**src/rtl/morse_char_encoder.sv**
```systemverilog
// Morse character encoder: takes one ASCII character per valid/ready handshake and
// emits spaced single-cycle dot/dash/char-space/word-space pulses for a transmit FSM.
module morse_char_encoder #(
  parameter int ELEM_GAP = 2,
  parameter int CHAR_GAP = 4,
  parameter int WORD_GAP = 8
) (
  input  logic       clk,
  input  logic       rst,
  input  logic [7:0] char_in,
  input  logic       char_valid,
  output logic       char_ready,
  output logic       dot_out,
  output logic       dash_out,
  output logic       char_space_out,
  output logic       word_space_out,
  output logic       err_out
);

  localparam logic [2:0] S_IDLE  = 3'd0;
  localparam logic [2:0] S_ELEM  = 3'd1;
  localparam logic [2:0] S_EGAP  = 3'd2;
  localparam logic [2:0] S_END   = 3'd3;
  localparam logic [2:0] S_SPACE = 3'd4;
  localparam logic [2:0] S_TAIL  = 3'd5;

  logic [2:0] state;
  logic [3:0] cnt;
  logic [4:0] pat;
  logic [2:0] rem;

  logic [7:0] lookup;
  logic [2:0] len;
  logic [4:0] aligned;
  logic [3:0] gap_sel;

  // Code ROM entry {length, pattern}; pattern bits right-aligned, MSB-first, 1=dash.
  // Length 0 marks an unsupported character.
  function automatic logic [7:0] code_rom(input logic [7:0] c);
    logic [7:0] u;
    u = (c >= 8'h61 && c <= 8'h7a) ? (c - 8'h20) : c;
    case (u)
      8'h41: code_rom = {3'd2, 5'b00001}; // A .-
      8'h42: code_rom = {3'd4, 5'b01000}; // B -...
      8'h43: code_rom = {3'd4, 5'b01010}; // C -.-.
      8'h44: code_rom = {3'd3, 5'b00100}; // D -..
      8'h45: code_rom = {3'd1, 5'b00000}; // E .
      8'h46: code_rom = {3'd4, 5'b00010}; // F ..-.
      8'h47: code_rom = {3'd3, 5'b00110}; // G --.
      8'h48: code_rom = {3'd4, 5'b00000}; // H ....
      8'h49: code_rom = {3'd2, 5'b00000}; // I ..
      8'h4a: code_rom = {3'd4, 5'b00111}; // J .---
      8'h4b: code_rom = {3'd3, 5'b00101}; // K -.-
      8'h4c: code_rom = {3'd4, 5'b00100}; // L .-..
      8'h4d: code_rom = {3'd2, 5'b00011}; // M --
      8'h4e: code_rom = {3'd2, 5'b00010}; // N -.
      8'h4f: code_rom = {3'd3, 5'b00111}; // O ---
      8'h50: code_rom = {3'd4, 5'b00110}; // P .--.
      8'h51: code_rom = {3'd4, 5'b01101}; // Q --.-
      8'h52: code_rom = {3'd3, 5'b00010}; // R .-.
      8'h53: code_rom = {3'd3, 5'b00000}; // S ...
      8'h54: code_rom = {3'd1, 5'b00001}; // T -
      8'h55: code_rom = {3'd3, 5'b00001}; // U ..-
      8'h56: code_rom = {3'd4, 5'b00001}; // V ...-
      8'h57: code_rom = {3'd3, 5'b00011}; // W .--
      8'h58: code_rom = {3'd4, 5'b01001}; // X -..-
      8'h59: code_rom = {3'd4, 5'b01011}; // Y -.--
      8'h5a: code_rom = {3'd4, 5'b01100}; // Z --..
      8'h30: code_rom = {3'd5, 5'b11111}; // 0 -----
      8'h31: code_rom = {3'd5, 5'b01111}; // 1 .----
      8'h32: code_rom = {3'd5, 5'b00111}; // 2 ..---
      8'h33: code_rom = {3'd5, 5'b00011}; // 3 ...--
      8'h34: code_rom = {3'd5, 5'b00001}; // 4 ....-
      8'h35: code_rom = {3'd5, 5'b00000}; // 5 .....
      8'h36: code_rom = {3'd5, 5'b10000}; // 6 -....
      8'h37: code_rom = {3'd5, 5'b11000}; // 7 --...
      8'h38: code_rom = {3'd5, 5'b11100}; // 8 ---..
      8'h39: code_rom = {3'd5, 5'b11110}; // 9 ----.
      default: code_rom = 8'h00;
    endcase
  endfunction

  always_comb begin
    lookup  = code_rom(char_in);
    len     = lookup[7:5];
    // Left-justify so the first element always sits in bit 4.
    aligned = lookup[4:0] << (3'd5 - len);
    gap_sel = (state == S_END) ? 4'(CHAR_GAP) : 4'(WORD_GAP);
  end

  // Handshake: a character is taken at a rising edge with char_valid && char_ready;
  // char_ready is only high in IDLE and inputs are ignored otherwise.
  always_ff @(posedge clk) begin
    if (rst) begin
      state          <= S_IDLE;
      cnt            <= 4'd0;
      pat            <= 5'd0;
      rem            <= 3'd0;
      char_ready     <= 1'b1;
      dot_out        <= 1'b0;
      dash_out       <= 1'b0;
      char_space_out <= 1'b0;
      word_space_out <= 1'b0;
      err_out        <= 1'b0;
    end else begin
      dot_out        <= 1'b0;
      dash_out       <= 1'b0;
      char_space_out <= 1'b0;
      word_space_out <= 1'b0;
      err_out        <= 1'b0;
      case (state)
        S_IDLE: begin
          if (char_valid) begin
            if (char_in == 8'h20) begin
              word_space_out <= 1'b1;
              char_ready     <= 1'b0;
              state          <= S_SPACE;
            end else if (len != 3'd0) begin
              dash_out   <= aligned[4];
              dot_out    <= ~aligned[4];
              pat        <= {aligned[3:0], 1'b0};
              rem        <= len - 3'd1;
              char_ready <= 1'b0;
              state      <= S_ELEM;
            end else begin
              err_out <= 1'b1;
            end
          end
        end
        S_ELEM: begin
          cnt   <= 4'(ELEM_GAP - 1);
          state <= S_EGAP;
        end
        S_EGAP: begin
          if (cnt == 4'd1) begin
            if (rem != 3'd0) begin
              dash_out <= pat[4];
              dot_out  <= ~pat[4];
              pat      <= {pat[3:0], 1'b0};
              rem      <= rem - 3'd1;
              state    <= S_ELEM;
            end else begin
              char_space_out <= 1'b1;
              state          <= S_END;
            end
          end else begin
            cnt <= cnt - 4'd1;
          end
        end
        S_END, S_SPACE: begin
          // The terminating pulse cycle counts toward the gap; ready rises at t+GAP-1.
          if (gap_sel == 4'd2) begin
            char_ready <= 1'b1;
            state      <= S_IDLE;
          end else begin
            cnt   <= gap_sel - 4'd2;
            state <= S_TAIL;
          end
        end
        S_TAIL: begin
          if (cnt == 4'd1) begin
            char_ready <= 1'b1;
            state      <= S_IDLE;
          end else begin
            cnt <= cnt - 4'd1;
          end
        end
        default: begin
          char_ready <= 1'b1;
          state      <= S_IDLE;
        end
      endcase
    end
  end

endmodule

```
**config.mk**
```make
export PLATFORM = ihp-sg13g2
export DESIGN_NAME = morse_char_encoder
export DESIGN_NICKNAME = d
export VERILOG_FILES = /design/src/rtl/morse_char_encoder.sv
export SDC_FILE = /design/constraint.sdc
export NUM_CORES = 1
export LEC_CHECK = 0
export ABC_AREA = 0
export BUFFER_PORTS_ARGS = -buffer_cell sg13g2_buf_2
export CAP_MARGIN = 20
export CORE_UTILIZATION = 40
export CTS_CLUSTER_SIZE = 7
export DETAILED_ROUTE_END_ITERATION = 8
export PLACE_DENSITY = 0.68
export SETUP_SLACK_MARGIN = 0.5
export SYNTH_ARGS = -nofsm -noshare
export SYNTH_HDL_FRONTEND = slang
export SYNTH_SLANG_ARGS = --single-unit
```
**constraint.sdc**
```tcl
create_clock -name clk -period 3.2 [get_ports clk]
set_input_delay 0.64 -clock clk [delete_from_list [all_inputs] [get_ports clk]]
set_output_delay 0.64 -clock clk [all_outputs]
set_load 0.01 [all_outputs]
```
== Word level (Yosys, flattened, before mapping) ==
Memory sizes are Yosys's and may differ from the RTL's.
Index checks and enable logic that the tools add are counted.

* Bits of input ports: 11
* Memories: 1
* ROM bits: 1024
* Register bits: 21

{| class="wikitable"
|+ Memory list
! memory !! depth !! width !! read ports !! clocked after memory_dff !! wr ports !! line !! source
|-
| (name not given) || 128 || 8 || 1 || 0 || 0 || 42 || <nowiki>case (u)</nowiki>
|}

* Shift operators: 1
* Reductions and logical operators: 16
* Order comparisons: 2
* Bitwise logic cells: 7
* Add/sub/neg operators: 6
* Muxes and demuxes: 47
* Equality and inequality tests: 18

{| class="wikitable"
|+ Operators by type and width
! operator !! number
|-
| 3-bit 2-to-1 mux || 11
|-
| 5-bit 2-to-1 mux || 5
|-
| 1-bit 2-to-1 mux || 18
|-
| 2-bit inequality test (second input constant) || 9
|-
| 8-bit 2-to-1 mux || 2
|-
| 3-bit case mux with 5 select lines || 1
|-
| 4-bit 2-to-1 mux || 3
|-
| 4-bit case mux with 3 select lines || 1
|-
| 5-bit case mux with 2 select lines || 1
|-
| 3-bit nonzero test || 3
|-
| 8-bit by 6-bit equality test with 1-bit output (second input constant) || 1
|-
| 8-bit by 7-bit greater-or-equal comparator with 1-bit output (second input constant) || 1
|-
| 8-bit by 7-bit <= comparator with 1-bit output (second input constant) || 1
|-
| 8-bit by 6-bit subtractor with 8-bit output (second input constant) || 1
|-
| 1-bit inverter || 7
|-
| 3-bit by 2-bit equality test with 1-bit output (second input constant) || 2
|-
| 3-bit equality test (second input constant) || 2
|-
| 3-bit case mux with 2 select lines || 1
|-
| 6-bit AND reduction || 1
|-
| 2-bit OR reduction || 3
|-
| 3-bit OR reduction || 2
|-
| 3-bit by 1-bit subtractor with 3-bit output (second input constant) || 2
|-
| 5-bit AND reduction || 1
|-
| 5-bit by 3-bit left shift with 5-bit output || 1
|-
| 16 further kinds || 17
|}

== Longest topological paths before layout ==
Gate-level depths: netlist of the first run.
An unclocked memory read counts as a cell.

* Depth after elaboration: 12
* Gate-level depth with buffers: 11
* Depth with buffers taken out: 8

== Worst setup path before layout of the first run ==
Ideal clock, no wire load.

* Kind: input to register
* From: in char_in[2]
* To: reg pat[4]
* Required time: 3.073 ns
* Cell stages on the path: 10
* Path buffers: 2
* Slack: 1.388 ns
* Setup time: 0.127 ns
* Data arrival time: 1.685 ns
* Cell sequence: buf_16 -> nor4_2 -> nand3_1 -> and4_1 -> a221oi_1 -> o21ai_1 -> buf_4 -> o21ai_1 -> a21o_2 -> a21oi_2

* Cells in the longest elaborated chain, start to end: 11
* Elaborated cells on any way between the ends: 18
* Those cells by class: add/sub: 2; order compare: 2; eq/ne: 3; shift: 1; mux: 6; reduce/logical: 3; memory: 1

{| class="wikitable"
|+ RTL lines
! item !! line !! source
|-
| from (decl) || 10 || <nowiki>input logic [7:0] char_in,</nowiki>
|-
| 8-bit by 7-bit greater-or-equal comparator with 1-bit output or 8-bit by 7-bit <= comparator with 1-bit output (tied branches) || 41 || <nowiki>u = (c >= 8'h61 && c <= 8'h7a) ? (c - 8'h20) : c;</nowiki>
|-
| 1-bit logical AND || 41 ||
|-
| 8-bit 2-to-1 mux || 41 ||
|-
| memory read 128 x 8 bit || n/a ||
|-
| 8-bit 2-to-1 mux || 42 ||
|-
| 3-bit subtractor || 87 || <nowiki>aligned = lookup[4:0] << (3'd5 - len);</nowiki>
|-
| 5-bit by 3-bit left shift with 5-bit output || 87 ||
|-
| 5-bit 2-to-1 mux || 118 || <nowiki>end else if (len != 3'd0) begin</nowiki>
|-
| 5-bit 2-to-1 mux || 114 || <nowiki>if (char_in == 8'h20) begin</nowiki>
|-
| 5-bit 2-to-1 mux || 113 || <nowiki>if (char_valid) begin</nowiki>
|-
| 5-bit case mux with 2 select lines || 111 || <nowiki>case (state)</nowiki>
|-
| to (signal assigned) || 121 || <nowiki>pat <= {aligned[3:0], 1'b0};</nowiki>
|-
| to (signal assigned) || 139 || <nowiki>pat <= {pat[3:0], 1'b0};</nowiki>
|-
| to (decl) || 29 || <nowiki>logic [4:0] pat;</nowiki>
|}

Several ways; a longest one is shown, not always the timed one. The select of a mux whose other input is x is not followed.
A chain may end at the register's enable or synchronous reset.

== Final worst setup path of the first run ==
* From: in char_in[1]
* To: reg pat[4]

Same word-level chain as after synthesis.

==> results of run 1 <==
[worst max-delay path: cells and delay by family]
family | cells | cell delay (ns)
buffers and inverters | 3 | 0.47
AOI/OAI and AO/OA | 6 | 0.92
and+or+nand+nor | 2 | 0.28
[path summary, 6_finish.rpt]
kind / endpoint / slack [ns] / start
max: pat[4] / 0.96 / char_in[1]
min: pat[1] / 0.31 / pat[1]
max reg2reg: pat[4] / 1.76 / cnt[0]
min reg2reg: pat[1] / 0.31 / pat[1]
[registers in the layout, summed over array words and instances, names as in the netlist]
register / flops
dot_out: 1
char_ready: 1
cnt: 4
char_space_out: 1
dash_out: 1
word_space_out: 1
rem: 3
state: 3
pat: 4
err_out: 1
[kinds of logic after synthesis]
group / Yosys count / share of synthesized area [%]
compound gates: 80 / 26.0
xor+xnor: 4 / 1.77
buf+inv: 31 / 10.5
flops: 20 / 29.9
mux: 3 / 1.66
other cells: 1 / 0.221
simple gates: 108 / 30.0
[cell type report]
cell class	instances	area [um^2]
clock buffers	5	72.6
fillers	513	4340
inverters	15	81.6
multi-input cells	195	1950
flip-flops and latches	20	980
tie cells	20	145
repair buffers	34	276
[synth_stat cells, types with 7 or more instances]
| cell | n | area share, % |
|---|---|---|
| a22oi_1 | 10 | 3.3 |
| nand2_1 | 17 | 3.8 |
| or2_1 | 7 | 1.9 |
| a221oi_1 | 10 | 4.4 |
| nand2b_1 | 10 | 2.8 |
| nor2b_1 | 13 | 3.6 |
| a21oi_1 | 25 | 6.9 |
| nor2_1 | 23 | 5.1 |
| o21ai_1 | 23 | 6.4 |
| inv_1 | 15 | 2.5 |
| dfrbpq_1 | 20 | 30 |
| nand3_1 | 7 | 1.9 |
[metal layers]
layer   share of wire (%)  up-vias
Metal5                  0        -
Metal4                2.2        0
Metal3                 45       24
Metal2                 53      839
Metal1                  -      955
[metrics by stage]
stage	utilization, %	setup WS (ns)	std cells	hold WS, ns	instance area, um^2
detailed placement	43.8	0.786	284	0.297	3430
global route	44.7	0.788	289	0.324	3510
finish	44.7	0.958	289	0.309	3510
global placement	43.8	0.780	284	0.295	3430
CTS	44.7	0.986	289	0.309	3510
floorplan	-	1.39	266	0.274	3420
[power groups by stage]
stage / Sequential, mW / Combinational, mW / Clock (mW)
2_1_floorplan: 0.364 / 0.0981 / 0
3_3_place_gp: 0.365 / 0.117 / 0
3_5_place_dp: 0.366 / 0.117 / 0
4_1_cts: 0.361 / 0.118 / 0.116
5_1_grt: 0.362 / 0.134 / 0.128
6_report: 0.362 / 0.120 / 0.114
==> flow_metrics.env, run 1 <==
export IMPL_pwr_share_seq_pct=60.7
export IMPL_p_per_area_mw_per_mm2=170
export IMPL_tightest_slew_ns=0.367
export IMPL_grt_use_total_pct=5.47
export IMPL_drive_gt1_share_pct=11.1
export IMPL_metal3_length_mm=2.75
export IMPL_cts_post_setup_buffers_inserted=0
export IMPL_hold_class="flip-flop to flip-flop"
export IMPL_ff2ff_path_depth=7
export IMPL_clock_fmax_ghz=0.446
export IMPL_cp_end_kind="flip-flop"
export IMPL_intPower_uw=456
export IMPL_post_synth_cell_area_avg_um2=13.3
export IMPL_min_period_over_period_pct=70.0
export IMPL_antenna_cells=0
export IMPL_max_stage_delay_ns=0.35
export IMPL_drv_fanout=0
export IMPL_start_util_pct=41.8
export IMPL_worst_endpoint_arrival_ns=2.31
export IMPL_synthDistinctLibCells=36
export IMPL_gr_usage_metal4_pct=0
export IMPL_cp_start_kind="input port"
export IMPL_first_global_vias=1780
export IMPL_detail_route_antenna_nets=0
export IMPL_gr_total_overflow=0
export IMPL_detail_route_first_pass_iterations=4
export IMPL_finalMaxSlewViolations=0
export IMPL_syn_area_mm2=0.00328
export IMPL_placementRows=23
export IMPL_crit_type="input port to flip-flop"
export IMPL_p_total_uw=595
export IMPL_cts_tree="built"
export IMPL_cp_max_fo=8
export IMPL_hold_viol=0
export IMPL_ios=17
export IMPL_ctsHoldBuffers=0
export IMPL_outcome="finished clean"
export IMPL_die_x_um=126
export IMPL_setup_viol=0
export IMPL_synth_flop_cell="dfrbpq_1"
export IMPL_drc_errors=0
export IMPL_viasPerCell=6.29
export IMPL_routedWlPerCell_um=21.2
export IMPL_drt_total_wl_mm=6.12
export IMPL_clkPwrFrac_pct=19.1
export IMPL_power_leakage_nw=279
export IMPL_layout_common_cells="a21oi_1, nor2_1, o21ai_1"
export IMPL_syn_to_final_growth_pct=6.86
export IMPL_fin_crit_ns=2.24
export IMPL_grt_util_metal3_pct=8.58
export IMPL_grt_busiest_layer="Metal2"
export IMPL_tns_ns=0
export IMPL_dieHeight_um=126
export IMPL_grt_max_degree=9
export IMPL_maxCapViolCount=0
export IMPL_cts_sinks=20
export IMPL_min_delay_path_depth=2
export IMPL_comb_power_share_pct=20.2
export IMPL_clockBufferDepth=2
export IMPL_power_switching_share_pct=23.3
export IMPL_ctsResizeCount=0
export IMPL_clock_latency_ns=0.19
export IMPL_route_metal4_wl_um=136
export IMPL_ctsRootBufferMaster="buf_4"
export IMPL_cp_cell_sequence="buf_2, buf_1, buf_1, nand2b_1, a21o_1, and4_1, a221oi_1, o21ai_1, o21ai_1, a21o_2, a21oi_2"
export IMPL_taps=0
export IMPL_skew_ns=0.00618
export IMPL_gr_usage_metal2_pct=14.0
export IMPL_grt_first_pass_wirelength_mm=10.0
export IMPL_p_sw_uw=139
export IMPL_drtIter0Drc=100
export IMPL_ys_ff_latch=20
export IMPL_worstPathRequired_ns=3.27
export IMPL_vias=1818
export IMPL_cts_buffers=5
export IMPL_layout_commonest_cell="a21oi_1"
export IMPL_critPathSlowestCell="o21ai_1"
export IMPL_portBuffers=16
export IMPL_antenna_found_initial=0
export IMPL_ys_warn_count=1
export IMPL_fin_nets=302
export IMPL_postSynthCellCount=247
export IMPL_ys_seq_area_share_pct=29.9
export IMPL_htree_levels=2
export IMPL_clk_transition_reported_paths_ns=0.04
export IMPL_core_area_mm2=0.00785
export IMPL_routedLengthmetal2_mm=3.23
export IMPL_dieArea_mm2=0.0158
export IMPL_ir_drop_v=0.00182
export IMPL_rsz0062_at_grt="false"
export IMPL_relSlewSlack_pct=85.3
export IMPL_dp_hpwl_mm=4.82
export IMPL_gp_congestion=0.482
No activity file was read; power rests on OpenSTA's default activity.
==> inputs of run 2 (changes only) <==
ABC_AREA = 1   (was 0)
PLACE_DENSITY = 0.71   (was 0.68)
clock period = 1.85 ns   (was 3.2 ns; I/O delays follow)
==> run 2 against run 1 <==
Flip-flop and latch count is the same; critical path depth grew 5; worst setup slack lost 0.67 ns; final cell count grew 28%; clock power grew 77%; die area shrank 2.9%; non-clock buffer count grew 39; largest cell class unchanged; hold slack lost 0.0084 ns; power grew to 3.4 times the previous value.
==> flow_metrics.env, run 2 <==
export IMPL_hold_viol=0
export IMPL_place_area_mm2=0.00348
export IMPL_cts_sinks=20
export IMPL_routedWlPerCell_um=18.9
export IMPL_fin_crit_ns=1.56
export IMPL_synth_largest_area_cell="dfrbpq_1"
export IMPL_cp_start_kind="input port"
export IMPL_synth_flop_cell="dfrbpq_1"
export IMPL_clock_latency_ns=0.20
export IMPL_syn_to_final_growth_pct=33.2
export IMPL_setup_ws_ns=0.288
export IMPL_synth_top_area_share_pct=31.1
export IMPL_placementRows=23
export IMPL_ctsRootBufferMaster="buf_4"
export IMPL_vias=2124
export IMPL_crit_top_cell="buf_1"
export IMPL_ios=17
export IMPL_drtIter0Drc=189
export IMPL_htree_levels=2
export IMPL_antenna_found_initial=0
export IMPL_hold_class="flip-flop to flip-flop"
export IMPL_gp_congestion=0.471
export IMPL_drc_errors=0
export IMPL_die_x_um=124
export IMPL_start_util_pct=41.0
export IMPL_tns_ns=0
export IMPL_grt_max_degree=9
export IMPL_crit_type="input port to flip-flop"
export IMPL_ir_drop_v=0.00263
export IMPL_whs_ns=0.301
export IMPL_taps=0
export IMPL_cp_cell_sequence="buf_16, nor2_2, nand3_1, buf_1, buf_1, buf_2, buf_1, buf_1, buf_2, nor3_2, nor2_2, nand2_2, buf_1, nand4_1, nand2_1, nor2_2"
export IMPL_clockBufferDepth=2
export IMPL_clock_fmax_ghz=0.640
export IMPL_power_leakage_nw=234
export IMPL_drive_gt1_share_pct=25.6
export IMPL_viasPerCell=5.73
export IMPL_fin_area_mm2=0.00419
export IMPL_ys_warn_count=1
export IMPL_cp_max_fo=6
export IMPL_layout_common_cells="buf_1, nand2_1, nor2_1"
export IMPL_fin_nets=384
export IMPL_p_per_area_mw_per_mm2=489
export IMPL_synth_area_leaders="dfrbpq_1, nand2_1, nor2_1"
export IMPL_instances_no_fill=371
export IMPL_detail_route_first_pass_iterations=4
export IMPL_finalMaxSlewViolations=0
export IMPL_path_delay_family="simple AND/OR/NAND/NOR gates"
export IMPL_ys_ff_latch=20
export IMPL_gr_total_overflow=0
export IMPL_postSynthCellCount=277
export IMPL_relSlewSlack_pct=91.7
export IMPL_drt_total_wl_mm=7.03
export IMPL_detail_route_antenna_nets=0
export IMPL_critPathSlowestCell="nand3_1"
export IMPL_tightest_slew_ns=0.209
export IMPL_cp_end_kind="flip-flop"
export IMPL_worst_path_buf_inv=8
export IMPL_drv_fanout=0
export IMPL_yosys_cell_count_top_type="nand2_1"
export IMPL_dp_cells=318
export IMPL_synthDistinctLibCells=28
export IMPL_grt_first_pass_wirelength_mm=11.0
export IMPL_synth_commonest_cells="nand2_1, nor2_1, a21oi_1"
export IMPL_cts_tree="built"
export IMPL_maxCapViolCount=0
export IMPL_max_stage_delay_ns=0.13
export IMPL_dieHeight_um=124
export IMPL_dp_hpwl_mm=4.77
export IMPL_post_synth_cell_area_avg_um2=11.4
export IMPL_rsz0062_at_grt="true"
export IMPL_p_total_mw=2.05
export IMPL_first_global_vias=1939
export IMPL_worst_endpoint_arrival_ns=1.64
export IMPL_portBuffers=16
export IMPL_dp_slack_ns=0.0922
export IMPL_outcome="finished clean"
export IMPL_clk_transition_reported_paths_ns=0.04
export IMPL_skew_ns=0.0101
export IMPL_cts_buffers=5
export IMPL_min_period_over_period_pct=84.5
export IMPL_postLayoutCoreUtil_pct=54.6
export IMPL_ys_seq_area_share_pct=31.1
export IMPL_reg_top3="cnt: 4 flops, pat: 4 flops"
export IMPL_layout_commonest_cell="buf_1"
export IMPL_syn_area_mm2=0.00315
export IMPL_setup_viol=0
export IMPL_grt_use_total_pct=6.09
export IMPL_antenna_cells=0
export IMPL_core_area_mm2=0.00768
export IMPL_worstPathRequired_ns=1.93
export IMPL_dieArea_mm2=0.0153
## run 2: cell types whose count changed after synthesis, sizes merged, moves of 10 or more
cell,before,now
nor2,24,50
buf,16,3
nand3,7,22
a221oi,10,0
inv,15,26
nand2,18,68
## run 2: tightest hold or removal path: stages (launching register included)
cell,delay (ns)
dfrbpq_1,0.19
a21oi_1,0.05
nor3_1,0.03
## run 2: final timing paths
| kind | start | endpoint | slack [ns] | cells after the start |
|---|---|---|---|---|
| worst max register to register | cnt[0] | rem[1] | 0.46 | 9 |
| worst max-delay path | char_in[2] | state[1] | 0.29 | 16 |
| worst min register to register | cnt[3] | cnt[3] | 0.30 | 2 |
| worst min-delay path | cnt[3] | cnt[3] | 0.30 | 2 |
## run 2: kinds of logic (layout without fill, tap and decap cells)
family          Yosys count  count (layout)  synth area share, %
buf+inv                  29             104                 6.97
compound gates           45              45                 13.3
xor+xnor                  1               1                0.461
other cells               1              20                0.230
simple gates            181             181                 47.9
flops                    20              20                 31.1
## run 2: metal layers
metal	wire, um	track usage, %	vias to the layer above
Metal3	2620	8.14	94
Metal1	-	-	1096
Metal5	0	0	-
Metal4	476	0.154	0
Metal2	3930	17.3	934
## run 2: area by class of cell
type | instances | area [um^2]
fill | 474 | 3480
inverter | 26 | 200
multi-input combinational | 227 | 2120
tie | 20 | 145
clock buffer | 5 | 72.6
sequential | 20 | 980
timing repair buffer | 73 | 675
## run 2: where the power goes
part	total [mW]	internal [mW]	switching [mW]
registers	0.853	0.779	0.0744
clock network	0.202	0.0995	0.103
logic	0.996	0.389	0.607
total	2.05	1.27	0.784
## run 2: what timing repair did
item                                    in CTS  in global routing
setup buffers                               31                 17
resized for setup                           32                 25
hold endpoints to repair                     0                  0
hold buffers                                 0                  0
endpoints found under the setup margin      13                 19
pin swaps                                   18                 27
==> inputs of run 3 (changes only) <==
ABC_AREA = 0   (was 1)
PLACE_DENSITY = 0.7   (was 0.71)
clock period = 1.3 ns   (was 1.85 ns; I/O delays follow)
==> run 3 against run 2 <==
Global-route usage rose by 0.60 points; critical path depth fell by 3; sequential power rose by 4.9%; critical endpoint is now pat[3]; combinational power decreased by 51%; critical path type unchanged; via count grew 5.3%; hold slack worse by 0.043 ns; register-to-register slack lost 0.34 ns; non-clock buffer count grew 59; the flow now finishes with violations (setup timing).
==> flow_metrics.env, run 3 (synthesis results as in run 1) <==
export IMPL_outcome="finished with violations"
export IMPL_failed_checks="setup timing"
export IMPL_dieArea_mm2=0.0158
export IMPL_drive_gt1_share_pct=27.9
export IMPL_start_util_pct=41.8
export IMPL_gr_total_overflow=0
export IMPL_vias=2236
export IMPL_taps=0
export IMPL_grt_max_degree=9
export IMPL_relSlewSlack_pct=91.7
export IMPL_rsz0062_at_grt="true"
export IMPL_tightest_slew_ns=0.209
export IMPL_cp_end_kind="flip-flop"
export IMPL_maxCapViolCount=0
export IMPL_drv_fanout=0
export IMPL_finalMaxSlewViolations=0
export IMPL_p_per_area_mw_per_mm2=358
export IMPL_pwr_share_seq_pct=52.8
export IMPL_grt_use_total_pct=6.69
export IMPL_ios=17
export IMPL_worst_endpoint_arrival_ns=1.49
export IMPL_reg2reg_slack_ns=0.12
export IMPL_portBuffers=16
export IMPL_hold_class="input port to flip-flop"
export IMPL_layout_common_cells="buf_1, buf_2, o21ai_1"
export IMPL_hp_start="rst"
export IMPL_reg2reg_from="state[1]"
export IMPL_clockBufferDepth=2
export IMPL_cp_start_kind="input port"
export IMPL_holdPathEnd="pat[4]"
export IMPL_detail_route_first_pass_iterations=4
export IMPL_antenna_found_initial=0
export IMPL_ctsRootBufferMaster="buf_4"
export IMPL_fin_nets=400
export IMPL_dp_hpwl_mm=5.13
export IMPL_comb_power_share_pct=29.1
export IMPL_syn_to_final_growth_pct=44.2
export IMPL_p_total_mw=1.69
export IMPL_cts_tree="built"
export IMPL_clk_transition_reported_paths_ns=0.04
export IMPL_fin_crit_ns=1.42
export IMPL_min_period_over_period_pct=110
export IMPL_min_delay_path_depth=2
export IMPL_first_global_vias=2177
export IMPL_reg_top3="cnt: 4 flops, pat: 4 flops"
export IMPL_setup_ws_ns=-0.124
export IMPL_ir_drop_v=0.00569
export IMPL_gp_congestion=0.467
export IMPL_startpoint="char_in[1]"
export IMPL_power_switching_share_pct=24.2
export IMPL_cp_max_fo=5
export IMPL_viasPerCell=5.73
export IMPL_core_area_mm2=0.00785
export IMPL_cts_sinks=20
export IMPL_grt_first_pass_wirelength_mm=12.3
export IMPL_p_sw_uw=410
export IMPL_ff2ff_path_depth=8
export IMPL_ctsHoldBuffers=0
export IMPL_intPower_mw=1.28
export IMPL_skew_ns=0.00132
export IMPL_detail_route_antenna_nets=0
export IMPL_worstPathRequired_ns=1.37
export IMPL_dieHeight_um=126
export IMPL_htree_levels=2
export IMPL_postLayoutCoreUtil_pct=60.3
export IMPL_clock_fmax_ghz=0.702
export IMPL_drt_total_wl_mm=7.59
export IMPL_antenna_cells=0
export IMPL_clkPwrFrac_pct=18.1
export IMPL_drtIter0Drc=171
export IMPL_die_x_um=126
export IMPL_clock_latency_ns=0.19
export IMPL_hold_viol=0
export IMPL_setup_viol=13
export IMPL_power_leakage_nw=228
export IMPL_routedWlPerCell_um=19.4
export IMPL_nFillCells=417
export IMPL_placementRows=23
export IMPL_drc_errors=0
export IMPL_cts_buffers=5
export IMPL_crit_type="input port to flip-flop"
export IMPL_reg2reg_to="pat[1]"
export IMPL_layout_commonest_cell="buf_1"
-- run 3: how the worst max path moves through the flow --
stage | endpoint | cells past startpoint
5_1_grt | state[0] | 13
3_3_place_gp | pat[4] | 11
3_5_place_dp | pat[4] | 11
4_1_cts | char_ready | 13
2_1_floorplan | pat[4] | 10
6_report | pat[3] | 13
-- run 3: timing repair --
| action | CTS | global route |
|---|---|---|
| gates resized for setup | 59 | 24 |
| setup buffers | 28 | 6 |
| pin swaps | 40 | 18 |
| setup endpoints to repair | 20 | 20 |
-- run 3: critical path: stages --
cell	delay, ns
buf_16	0.06
buf_8	0.07
nor4_2	0.14
nand3_1	0.14
buf_1	0.09
and4_1	0.09
buf_1	0.07
buf_2	0.08
a21oi_2	0.10
nor2b_1	0.12
a221oi_1	0.07
or3_1	0.16
a21oi_2	0.06
-- run 3: final cells by class --
class / instances / area, um^2 / share of cell area [%]
Inverter: 15 / 103 / 2.19
Sequential cell: 20 / 991 / 20.9
Multi-Input combinational cell: 195 / 2090 / 44.2
Timing Repair Buffer: 132 / 1310 / 27.7
Clock buffer: 8 / 94.3 / 1.99
Tie cell: 20 / 145 / 3.07
-- run 3: layer usage --
metal	part of all wire [%]	up-vias	track usage, %	wire (um)
Metal5	0.040	-	0	3
Metal4	8.0	2	0.272	606
Metal3	41	99	9.64	3080
Metal2	51	975	17.9	3890
Metal1	-	1160	-	-
-- run 3: power groups by stage --
stage	clock, mW	combinational [mW]	sequential [mW]
finish	0.306	0.492	0.895
global placement	0	0.343	0.900
detailed placement	0	0.346	0.901
global route	0.347	0.536	0.897
floorplan	0	0.253	0.896
CTS	0.316	0.440	0.893
-- run 3: stage by stage --
step	setup slack [ns]	setup TNS [ns]	instance area, um^2	cells	hold slack (ns)
detailed placement	-0.349	-3.60	3970	348	0.302
global route	-0.204	-2.45	4730	390	0.253
CTS	-0.0693	-0.416	4560	384	0.254
global placement	-0.349	-3.52	3970	348	0.298
finish	-0.124	-1.23	4730	390	0.258
floorplan	-0.109	-0.759	3470	266	0.280
